===== src/rtl/rv64_branch_pkg.sv =====
// Shared branch-resolution types: funct3 condition codes and the registered result bundle.
package rv64_branch_pkg;

   localparam int unsigned BR_XLEN = 64;

   localparam logic [2:0] F3_BEQ  = 3'b000;
   localparam logic [2:0] F3_BNE  = 3'b001;
   localparam logic [2:0] F3_BLT  = 3'b100;
   localparam logic [2:0] F3_BGE  = 3'b101;
   localparam logic [2:0] F3_BLTU = 3'b110;
   localparam logic [2:0] F3_BGEU = 3'b111;

   typedef struct packed {
      logic               taken;
      logic [BR_XLEN-1:0] target;
      logic [BR_XLEN-1:0] link;
      logic               illegal;
      logic               misaligned;
   } br_result_t;

endpackage


===== src/rtl/branch_cond.sv =====
// Combinational RV64 branch condition: funct3 plus comparator flags -> taken/illegal.
module branch_cond
   import rv64_branch_pkg::*;
(
   input  logic [2:0] funct3,
   input  logic       eq,
   input  logic       ls,
   input  logic       lu,
   output logic       taken,
   output logic       illegal
);

   always_comb begin
      taken   = 1'b0;
      illegal = 1'b0;
      case (funct3)
         F3_BEQ:  taken = eq;
         F3_BNE:  taken = ~eq;
         F3_BLT:  taken = ls;
         F3_BGE:  taken = ~ls;
         F3_BLTU: taken = lu;
         F3_BGEU: taken = ~lu;
         default: illegal = 1'b1;
      endcase
   end

endmodule


===== src/rtl/branch_resolve_unit.sv =====
// Single-entry branch resolve stage: condition, target/link, mispredict redirect, valid/ready.
// Optional build macro BRANCH_STATS_EN adds saturating resolved/mispredict counters.
module branch_resolve_unit
   import rv64_branch_pkg::*;
#(
   parameter int unsigned       XLEN     = BR_XLEN,
   parameter logic [XLEN-1:0]   RESET_PC = '0
) (
   input  logic            clk,
   input  logic            rst_n,
   input  logic            flush,
   input  logic            in_valid,
   output logic            in_ready,
   input  logic            is_branch,
   input  logic            is_jal,
   input  logic            is_jalr,
   input  logic [2:0]      funct3,
   input  logic            eq,
   input  logic            ls,
   input  logic            lu,
   input  logic            pred_taken,
   input  logic [XLEN-1:0] pc,
   input  logic [XLEN-1:0] imm,
   input  logic [XLEN-1:0] rs1,
   output logic            out_valid,
   input  logic            out_ready,
   output logic            taken,
   output logic [XLEN-1:0] target,
   output logic [XLEN-1:0] link,
   output logic            illegal,
   output logic            misaligned,
   output logic            redirect_valid,
   output logic [XLEN-1:0] redirect_pc
`ifdef BRANCH_STATS_EN
   ,
   output logic [31:0]     stat_resolved,
   output logic [31:0]     stat_mispredict
`endif
);

   localparam logic [0:0] ST_EMPTY = 1'b0;
   localparam logic [0:0] ST_FULL  = 1'b1;

   logic            cond_taken, cond_illegal;
   logic            taken_p0, illegal_p0, misaligned_p0, redirect_p0, accept_p0;
   logic [XLEN-1:0] link_p0, pc_sum_p0, jalr_sum_p0, target_p0, next_pc_p0;
   br_result_t      res_p0, res_p1;
   logic [0:0]      state_p1;
   logic            redir_vld_p1;
   logic [XLEN-1:0] redir_pc_p1;

   branch_cond u_cond (
      .funct3  (funct3),
      .eq      (eq),
      .ls      (ls),
      .lu      (lu),
      .taken   (cond_taken),
      .illegal (cond_illegal)
   );

   // p0: resolve direction, target and prediction check from the incoming op
   assign link_p0     = pc + XLEN'(4);
   assign pc_sum_p0   = pc + imm;
   assign jalr_sum_p0 = rs1 + imm;
   assign taken_p0    = is_jal | is_jalr | (is_branch & cond_taken);
   assign illegal_p0  = is_branch & ~is_jal & ~is_jalr & cond_illegal;

   always_comb begin
      target_p0 = link_p0;
      if (taken_p0) begin
         if (is_jalr) target_p0 = {jalr_sum_p0[XLEN-1:1], 1'b0};
         else         target_p0 = pc_sum_p0;
      end
   end

   assign misaligned_p0 = taken_p0 & (|target_p0[1:0]);
   // A misaligned target traps, so the trap path redirects instead of us.
   assign redirect_p0   = (taken_p0 ^ pred_taken) & ~misaligned_p0;
   assign next_pc_p0    = taken_p0 ? target_p0 : link_p0;

   assign res_p0 = '{taken: taken_p0, target: target_p0, link: link_p0,
                     illegal: illegal_p0, misaligned: misaligned_p0};

   assign out_valid = (state_p1 == ST_FULL);
   assign in_ready  = ~out_valid | out_ready;
   assign accept_p0 = in_valid & in_ready & ~flush;

   // p1: result register; redirect pulses only on the load cycle
   always_ff @(posedge clk or negedge rst_n) begin
      if (!rst_n) begin
         state_p1     <= ST_EMPTY;
         res_p1       <= '0;
         redir_vld_p1 <= 1'b0;
         redir_pc_p1  <= RESET_PC;
      end else if (flush) begin
         state_p1     <= ST_EMPTY;
         redir_vld_p1 <= 1'b0;
      end else if (accept_p0) begin
         state_p1     <= ST_FULL;
         res_p1       <= res_p0;
         redir_vld_p1 <= redirect_p0;
         redir_pc_p1  <= next_pc_p0;
      end else begin
         redir_vld_p1 <= 1'b0;
         if (out_ready) state_p1 <= ST_EMPTY;
      end
   end

   assign taken          = res_p1.taken;
   assign target         = res_p1.target;
   assign link           = res_p1.link;
   assign illegal        = res_p1.illegal;
   assign misaligned     = res_p1.misaligned;
   assign redirect_valid = redir_vld_p1;
   assign redirect_pc    = redir_pc_p1;

`ifdef BRANCH_STATS_EN
   function automatic logic [31:0] sat_inc(input logic [31:0] v, input logic en);
      return (en && (v != 32'hFFFF_FFFF)) ? v + 32'd1 : v;
   endfunction

   always_ff @(posedge clk or negedge rst_n) begin
      if (!rst_n) begin
         stat_resolved   <= '0;
         stat_mispredict <= '0;
      end else begin
         stat_resolved   <= sat_inc(stat_resolved, accept_p0);
         stat_mispredict <= sat_inc(stat_mispredict, accept_p0 & redirect_p0);
      end
   end
`endif

endmodule


===== config.mk =====
export PLATFORM = asap7
export DESIGN_NAME = branch_resolve_unit
export DESIGN_NICKNAME = d
export VERILOG_FILES = /design/src/rtl/rv64_branch_pkg.sv /design/src/rtl/branch_cond.sv /design/src/rtl/branch_resolve_unit.sv
export SDC_FILE = /design/constraint.sdc
export NUM_CORES = 1
export LEC_CHECK = 0
export ABC_AREA = 1
export BUFFER_PORTS_ARGS = -buffer_cell BUFx2_ASAP7_75t_R
export CORE_ASPECT_RATIO = 1.5
export CORE_MARGIN = 1.5
export CORE_UTILIZATION = 55
export CORNER = BC
export DETAILED_ROUTE_END_ITERATION = 12
export PLACE_DENSITY_LB_ADDON = 0.2
export SETUP_SLACK_MARGIN = 2.0
export SYNTH_ARGS = -nofsm -noshare
export SYNTH_HDL_FRONTEND = slang
export SYNTH_SLANG_ARGS = --single-unit

===== constraint.sdc =====
# times in ps, capacitances in fF
create_clock -name clk -period 300 [get_ports clk]
set_clock_uncertainty 5 [all_clocks]
set_input_delay 45 -clock clk [delete_from_list [all_inputs] [get_ports clk]]
set_output_delay 45 -clock clk [all_outputs]
set_load 3 [all_outputs]

==> run metrics, run 1 <==
status=finished with violations; failing checks=hold timing; Post-Place Cells=4134; starting DRC count in detailed routing=412; Post-synth top cells=INVx1, NAND2x1, NOR2x1, OAI21x1, AOI21x1; maximum vdd drop=7.95 mV; crit-path cells=NOR2x1 > INVx1 > AND3x4 > INVx2 > BUFx6f > BUFx3 > AO22x1 > AO21x2; CTS tree=done; Max Fclk=3350 MHz; pin count of the biggest net entering global routing=64; total die area=848 µm²; CTS root buf=BUFx8; Core Region=670 µm²; critical path required time=347 ps; CP max stage cell=BUFx3; M2 wire length=3500 µm; Hold Violations, Final=1; Area Overhead vs Synth=11.2%; mean routed wirelength per cell=2.87 µm; WL M3=6350 µm; initial cell density of the core=55.7%; Area contributors post-synth=DFFASRHQNx1, OAI21x1, AOI21x1; FFs w/ async S/R, synth=100%; IO buf count=404; via count=31400; routability congestion estimate=0.701; Mean Syn Cell Area=0.108 µm²; remaining global-route overflow=0; die width=24.3 µm; Crit Path Max Fanout=49; ys flop type=DFFASRHQNx1; DRT Pass-1 Iters=5; share of layout cells above drive strength 1=29.1%; Post-Syn Area=374 µm²; count of warnings emitted by yosys=1; vias in the first global route=27800; post-CTS setup repair buffer count=0; cts repair resizes=0; TritonCTS Sinks=133; Distinct cells, synth=47; Tot GR Track Use=16.5%; Critical Path End Type=flip-flop; Final ANT Viol Nets=0; TritonCTS Buffers=17; startpoint types=flip-flop; CP max stage delay=48 ps; Final Net Count=4134; Final min period=298 ps; top cell type by total area after synthesis=DFFASRHQNx1; crit path DAT=345 ps; Post-CTS Hold Fix Bufs=5; share of the synthesized area in the top cell type=13.5%; Min-Delay Path Class=input port to async pin; WL M4=1300 µm; PD cells=10500 nW/µm²; Final Max Slew Viols=0; most frequent cell after synthesis=INVx1; WL final=12000 µm; total power=4.36 mW; RSZ-0062 raised after global routing=false; first-pass GRT wire length=16900 µm; Hold WS=-0.222 ps; Finished Layout Cells=4172; largest buffer count on any clock path=2; Setup TNS=0 ps; residual DRC count=0; period utilisation layout=99.4%; H-tree levels=4; Clock Latency Late Sink=62 ps; Yosys reg bits=133; antenna cells=0; FP Rows=117; drt via density=7.53; design area=415 µm²; clk slew on worst S/H paths=10 ps; final setup vio count=0; LEAKAGE=239 nW; dpl cell area=408 µm²; Die Y=34.9 µm; Mapped Cells=3453; worst slew pin tran=216 ps; total of max-cap violations=0; Rel. slew slack=32.6%; io pins=405; detailed placement HPWL=10700 µm; Setup CP Type=flip-flop to flip-flop; register area share after synthesis=13.5%
-- kinds of logic after synthesis --
logic type | count (synthesis) | synth area share, %
xor+xnor | 243 | 10.5
compound gates | 1010 | 30.1
fa+ha+maj | 37 | 1.34
other cells | 1 | 0.0117
flops | 133 | 13.5
simple gates | 1219 | 32.0
buf+inv | 810 | 12.6
-- report_power, final --
group	leakage [nW]	internal [mW]	switching (mW)
registers	15.2	0.722	0.0807
clock network	6.93	0.626	0.340
logic	217	0.982	1.61
-- final timing paths --
path                                  startpoint                          end  slack [ps]  cells after the start
setup reg to reg           out_valid$_DFFE_PN0P_  redirect_pc[27]$_DFFE_PN0P_           2                      8
max in group asynchronous                  rst_n  redirect_pc[48]$_DFFE_PN0P_         195                      3
hold / removal                             rst_n         link[16]$_DFFE_PN0P_        -0.2                      2
min in group clk                           pc[0]          link[0]$_DFFE_PN0P_           4                      3
hold reg to reg             link[61]$_DFFE_PN0P_         link[61]$_DFFE_PN0P_          33                      1
setup / recovery           out_valid$_DFFE_PN0P_  redirect_pc[27]$_DFFE_PN0P_           2                      8
-- per-stage QoR --
stage | worst slack [ps] | utilization (%)
detailed placement | 2.89 | 60.8
floorplan | 28.9 | -
finish | 1.87 | 62.0
CTS | 43.5 | 62.0
global placement | 4.21 | 60.8
global route | 4.59 | 62.0
-- routing by layer --
metal  track usage (%)  vias to the layer above  part of all wire, %
M7               0.540                        -                 0.40
M6                   0                        8               0.0084
M5                6.51                        8                  6.5
M4                3.99                      387                   11
M3                37.5                     2240                   53
M2                31.4                    17100                   29
M1                   -                    11600                    -
-- flip-flops by register name, indices dropped and copies added, names as in the netlist --
signal and flops:
redirect_valid 1, link 64, taken 1, misaligned 1
illegal 1, redirect_pc 59, target 5, out_valid 1
-- critical path: cells and delay by family (launching register included) --
family / cells / cell delay [ps]
buffers and inverters: 4 / 96
DFF: 1 / 43
AOI/OAI and AO/OA: 2 / 43
and+or+nand+nor: 2 / 46
-- layout by cell type, fill, tap and decap left out, types with 62 or more instances in the layout --
| cell | instances |
|---|---|
| AO21x1 | 202 |
| BUFx2 | 410 |
| XOR2x2 | 156 |
| NOR2x1 | 424 |
| OAI21x1 | 393 |
| AND2x2 | 90 |
| DFFASRHQNx1 | 133 |
| NAND2x1 | 432 |
| XNOR2x2 | 74 |
| NAND2x2 | 62 |
| INVx1 | 550 |
| TIEHIx1 | 133 |
| AOI21x1 | 324 |
| BUFx3 | 115 |
-- cell type report --
class,instances,area (µm²)
Clock buffer,23,6.37
Clock inverter,9,0.802
Fill cell,4097,255
Inverter,596,26.9
Multi-Input combinational cell,2509,276
Sequential cell,133,50.4
Tap cell,234,6.82
Tie cell,133,5.82
Timing Repair Buffer,535,42.1
No activity file was read; power rests on OpenSTA's default activity.
==> inputs of run 2 (changes only) <==
CORE_ASPECT_RATIO = 0.6   (was 1.5)
==> run 2 against run 1 <==
Effect of this change: the run now ends clean; total power is 0.79% higher; via count increased by 2.1%; highest routed layer is now M6; combinational power is essentially flat; non-clock buffer count shrank 6; critical path depth is the same.
==> run metrics, run 2 (synthesis gave the netlist of run 1 again) <==
starting DRC count in detailed routing=498; worst reg2reg setup slack=30 ps; routability congestion estimate=0.697; CTS tree=done; TritonCTS Sinks=133; Hold Violations, Final=0; FF-to-FF Start=out_valid$_DFFE_PN0P_; Area Overhead vs Synth=10.8%; RSZ-0062 raised after global routing=false; Finished Layout Cells=4118; crit path launch=out_valid$_DFFE_PN0P_; commonest non-fill, non-tap cell in the layout=INVx1; PD cells=10600 nW/µm²; Post-CTS Hold Fix Bufs=4; IO buf count=404; commonest non-fill, non-tap cells in the layout=INVx1, NAND2x1, NOR2x1, BUFx2, OAI21x1; mean routed wirelength per cell=3.00 µm; critical path required time=349 ps; TritonCTS Buffers=17; initial cell density of the core=55.7%; Final Net Count=4128; clk slew on worst S/H paths=10 ps; CTS root buf=BUFx8; Die Y=23.2 µm; M2 wire length=4290 µm; drt via density=7.79; final setup vio count=0; detailed placement HPWL=11100 µm; Core Region=671 µm²; WL M4=2820 µm; antenna cells=0; Final ANT Viol Nets=0; Rel. slew slack=51.7%; Critical Path End Type=flip-flop; FP Rows=74; io pins=405; vias in the first global route=27400; DRT Pass-1 Iters=4; Max Fclk=3700 MHz; crit path DAT=319 ps; Final Max Slew Viols=0; residual DRC count=0; Crit Path Max Fanout=49; total of max-cap violations=0; WL final=12400 µm; maximum vdd drop=7.42 mV; die width=36.6 µm; max FFs per register=64; WL M3=4700 µm; via count=32100; worst slew pin tran=154 ps; total die area=850 µm²; Setup TNS=0 ps; status=completed; Min-Delay Path Class=input port to async pin; startpoint types=flip-flop; post-CTS setup repair buffer count=0; crit path to=redirect_pc[55]$_DFFE_PN0P_; Finished Core Util=61.7%; Final min period=270 ps; share of layout cells above drive strength 1=28.9%; Reg-to-Reg End=redirect_pc[55]$_DFFE_PN0P_; fillers=3979; Clock Latency Late Sink=60 ps; period utilisation layout=90.1%; first-pass GRT wire length=17300 µm; Post-Place Cells=4082; cts repair resizes=0; remaining global-route overflow=0; largest buffer count on any clock path=2; LEAKAGE=239 nW; pin count of the biggest net entering global routing=64; H-tree levels=4; Worst R2R Path Depth=8; Tot GR Track Use=17.0%; Setup CP Type=flip-flop to flip-flop
run 2: changes by cell type in the layout (fill, tap and decap cells not counted), sizes merged:
cell,delta
BUF,-5
INV,-2
CKINVDC,+1
run 2: worst min-delay path by stage:
stage / from / to / slack (ps) / cells after the start
2_1_floorplan: rst_n / illegal$_DFFE_PN0P_ / 23 / 0
3_3_place_gp: link[61]$_DFFE_PN0P_ / link[61]$_DFFE_PN0P_ / 34 / 1
3_5_place_dp: redirect_pc[14]$_DFFE_PN0P_ / redirect_pc[14]$_DFFE_PN0P_ / 33 / 1
4_1_cts: pc[1] / link[1]$_DFFE_PN0P_ / 0.4 / 2
5_1_grt: pc[1] / link[1]$_DFFE_PN0P_ / 1 / 2
6_report: rst_n / out_valid$_DFFE_PN0P_ / 2 / 2
run 2: metal layers:
| metal | share of wire [%] | GRT usage (%) | up-vias |
|---|---|---|---|
| M1 | - | - | 11600 |
| M2 | 35 | 41.0 | 17000 |
| M3 | 38 | 27.0 | 2997 |
| M4 | 23 | 12.0 | 444 |
| M5 | 4.3 | 4.33 | 18 |
| M6 | 0.11 | 0 | 0 |
| M7 | 0 | 0 | - |
run 2: where the power goes:
group	leakage [nW]	switching, mW	internal, mW
clock network	7.18	0.335	0.650
registers	15.2	0.0772	0.723
logic	216	1.63	0.977
run 2: worst max-delay path, stage by stage (launching register included):
cell and delay [ps]:
DFFASRHQNx1 44, NOR2x1 14, INVx1 11, AND3x4 35
INVx2 35, BUFx24 34, NAND2x1 20, OA21x2 21
NAND2x1 7
run 2: layout make-up:
cell class                      instances  area, µm²  share of cell area, %
Clock inverter                          8      0.904                  0.218
Inverter                              596       26.9                   6.49
Timing Repair Buffer                  529       41.3                   9.99
Clock buffer                           24       6.71                   1.62
Tie cell                              133       5.82                   1.41
Sequential cell                       133       50.4                   12.2
Tap cell                              186       5.42                   1.31
Multi-Input combinational cell       2509        276                   66.8
run 2: metrics by stage:
step           instance area, µm²  hold WS (ps)  power (mW)  setup slack [ps]
6_report                      414          1.89        4.39              29.8
5_1_grt                       414          1.14        4.51              27.3
4_1_cts                       414         0.397        4.37              43.4
3_5_place_dp                  406          33.4        3.39              1.38
3_3_place_gp                  406          33.6        3.38              3.56
2_1_floorplan                 379          23.1        2.85              28.9
==> inputs of run 3 (changes only) <==
CORE_UTILIZATION = 30   (was 55)
GPL_TIMING_DRIVEN = 0   (was unset)
clock period = 330 ps   (was 300 ps; I/O delays follow)
==> run 3 against run 2 <==
Effect of this change: setup slack worse by 7.0 ps; count of clock-buffer cells in the layout stayed put; global-route usage is 5.7 points lower; sequential share of layout area is 0.15 points lower; design area is 1.2% higher; first-iteration DRC count is 29% lower; final cell count is 1.3% higher; clock power is 14% higher; critical path type is now input port to flip-flop; largest cell class unchanged.
==> run metrics, run 3 (synthesis gave the netlist of run 1 again) <==
total die area=1470 µm²; initial cell density of the core=30.4%; Reg-to-Reg End=redirect_pc[55]$_DFFE_PN0P_; crit path launch=imm[0]; Post-Place Cells=4139; TritonCTS Sinks=133; LEAKAGE=242 nW; crit path DAT=334 ps; Crit Path Max Fanout=4; WL M3=5830 µm; PD cells=10200 nW/µm²; CTS root buf=BUFx16f; mean routed wirelength per cell=3.46 µm; max FFs per register=64; M2 wire length=5970 µm; total power=4.28 mW; Final Net Count=4117; Core Region=1230 µm²; commonest non-fill, non-tap cell in the layout=INVx1; residual DRC count=0; FF-to-FF Start=out_valid$_DFFE_PN0P_; commonest non-fill, non-tap cells in the layout=INVx1, NAND2x1, NOR2x1, BUFx2, OAI21x1; Area Overhead vs Synth=12.1%; Finished Layout Cells=4172; period utilisation layout=93.1%; Final ANT Viol Nets=0; WL final=14400 µm; routability congestion estimate=0.653; Hold Violations, Final=0; pin count of the biggest net entering global routing=52; via count=32000; Min-Delay Path Class=input port to async pin; io pins=405; status=completed; FP Rows=100; antenna cells=0; share of layout cells above drive strength 1=28.7%; final setup vio count=0; largest buffer count on any clock path=2; first-pass GRT wire length=19400 µm; H-tree levels=4; RSZ-0062 raised after global routing=false; maximum vdd drop=6.94 mV; Critical Path End Type=flip-flop; vias in the first global route=26700; worst slew pin tran=112 ps; fillers=6380; DRT Pass-1 Iters=4; TritonCTS Buffers=17; drt via density=7.68; Setup CP Type=input port to flip-flop; detailed placement HPWL=13100 µm; starting DRC count in detailed routing=356; Die Y=30.3 µm; Max Fclk=3260 MHz; clk slew on worst S/H paths=10 ps; remaining global-route overflow=0; critical path required time=357 ps; Clock Latency Late Sink=55 ps; Final Max Slew Viols=0; Setup TNS=0 ps; cts repair resizes=0; Finished Core Util=34.1%; CTS tree=done; die width=48.6 µm; Final min period=307 ps; worst reg2reg setup slack=61 ps; Tot GR Track Use=11.3%; Rel. slew slack=65.1%; startpoint types=input port; Worst R2R Path Depth=9; WL M4=1760 µm; total of max-cap violations=0; IO buf count=301
## run 3: cell count changes in the layout (fill, tap and decap cells not counted), sizes merged
| cell | previous run | this run |
|---|---|---|
| INV | 603 | 604 |
| CKINVDC | 1 | 0 |
| BUF | 553 | 542 |
## run 3: repair_timing
action | 4_1_cts | 5_1_grt
setup buffers | 0 | 0
hold buffers | 1 | 0
endpoints found under the hold margin | 1 | 0
## run 3: cell type report
class / instances / area [µm²] / area share (%)
Clock inverter: 8 / 0.685 / 0.164
Clock buffer: 24 / 8.73 / 2.09
Inverter: 596 / 26.8 / 6.41
Timing Repair Buffer: 304 / 22.7 / 5.41
Sequential cell: 133 / 50.4 / 12.0
Multi-Input combinational cell: 2509 / 276 / 65.9
Buffer: 214 / 20.1 / 4.80
Tie cell: 133 / 5.82 / 1.39
Tap cell: 251 / 7.32 / 1.75
## run 3: per-layer routing
layer	up-vias	part of all wire (%)	GRT usage, %
M3	2103	40	19.2
M2	17900	41	28.2
M4	394	12	4.42
M1	11600	-	-
M5	4	6.1	4.15
M7	-	0	0
M6	0	0	0
## run 3: worst max-delay path by stage
| stage | slack (ps) | endpoint | depth (start not counted) |
|---|---|---|---|
| 5_1_grt | 13 | redirect_pc[40]$_DFFE_PN0P_ | 16 |
| 2_1_floorplan | 54 | redirect_pc[40]$_DFFE_PN0P_ | 15 |
| 3_5_place_dp | -19 | redirect_pc[40]$_DFFE_PN0P_ | 16 |
| 6_report | 23 | redirect_pc[40]$_DFFE_PN0P_ | 16 |
| 4_1_cts | 30 | redirect_pc[40]$_DFFE_PN0P_ | 16 |
| 3_3_place_gp | -17 | redirect_pc[40]$_DFFE_PN0P_ | 16 |
## run 3: stage by stage
stage                     worst slack (ps)  hold WS, ps  instance area, µm²
after floorplan                       54.4         27.6                 379
after global placement               -17.5         33.2                 409
after detailed placement             -18.9         33.4                 409
after CTS                             29.9         2.77                 419
after global routing                  12.7         2.28                 419
final                                 22.8         3.91                 419
## run 3: report_power, final
group	leakage, nW	internal [mW]	switching [mW]	total (mW)
clock network	9.48	0.810	0.305	1.12
registers	15.2	0.657	0.0667	0.723
logic	217	0.930	1.51	2.44
## run 3: worst max-delay path, cell delays in order
cell and delay (ps):
BUFx2 14, NAND2x1 14, INVx1 11, FAx1 30, INVx1 19, NAND2x1 15, AOI21x1 17, NAND2x1 20
NAND2x1 21, NAND2x1 15, AOI21x1 22, AOI21x1 14, XOR2x2 22, NOR2x1 14, OAI21x1 16, NAND2x1 11
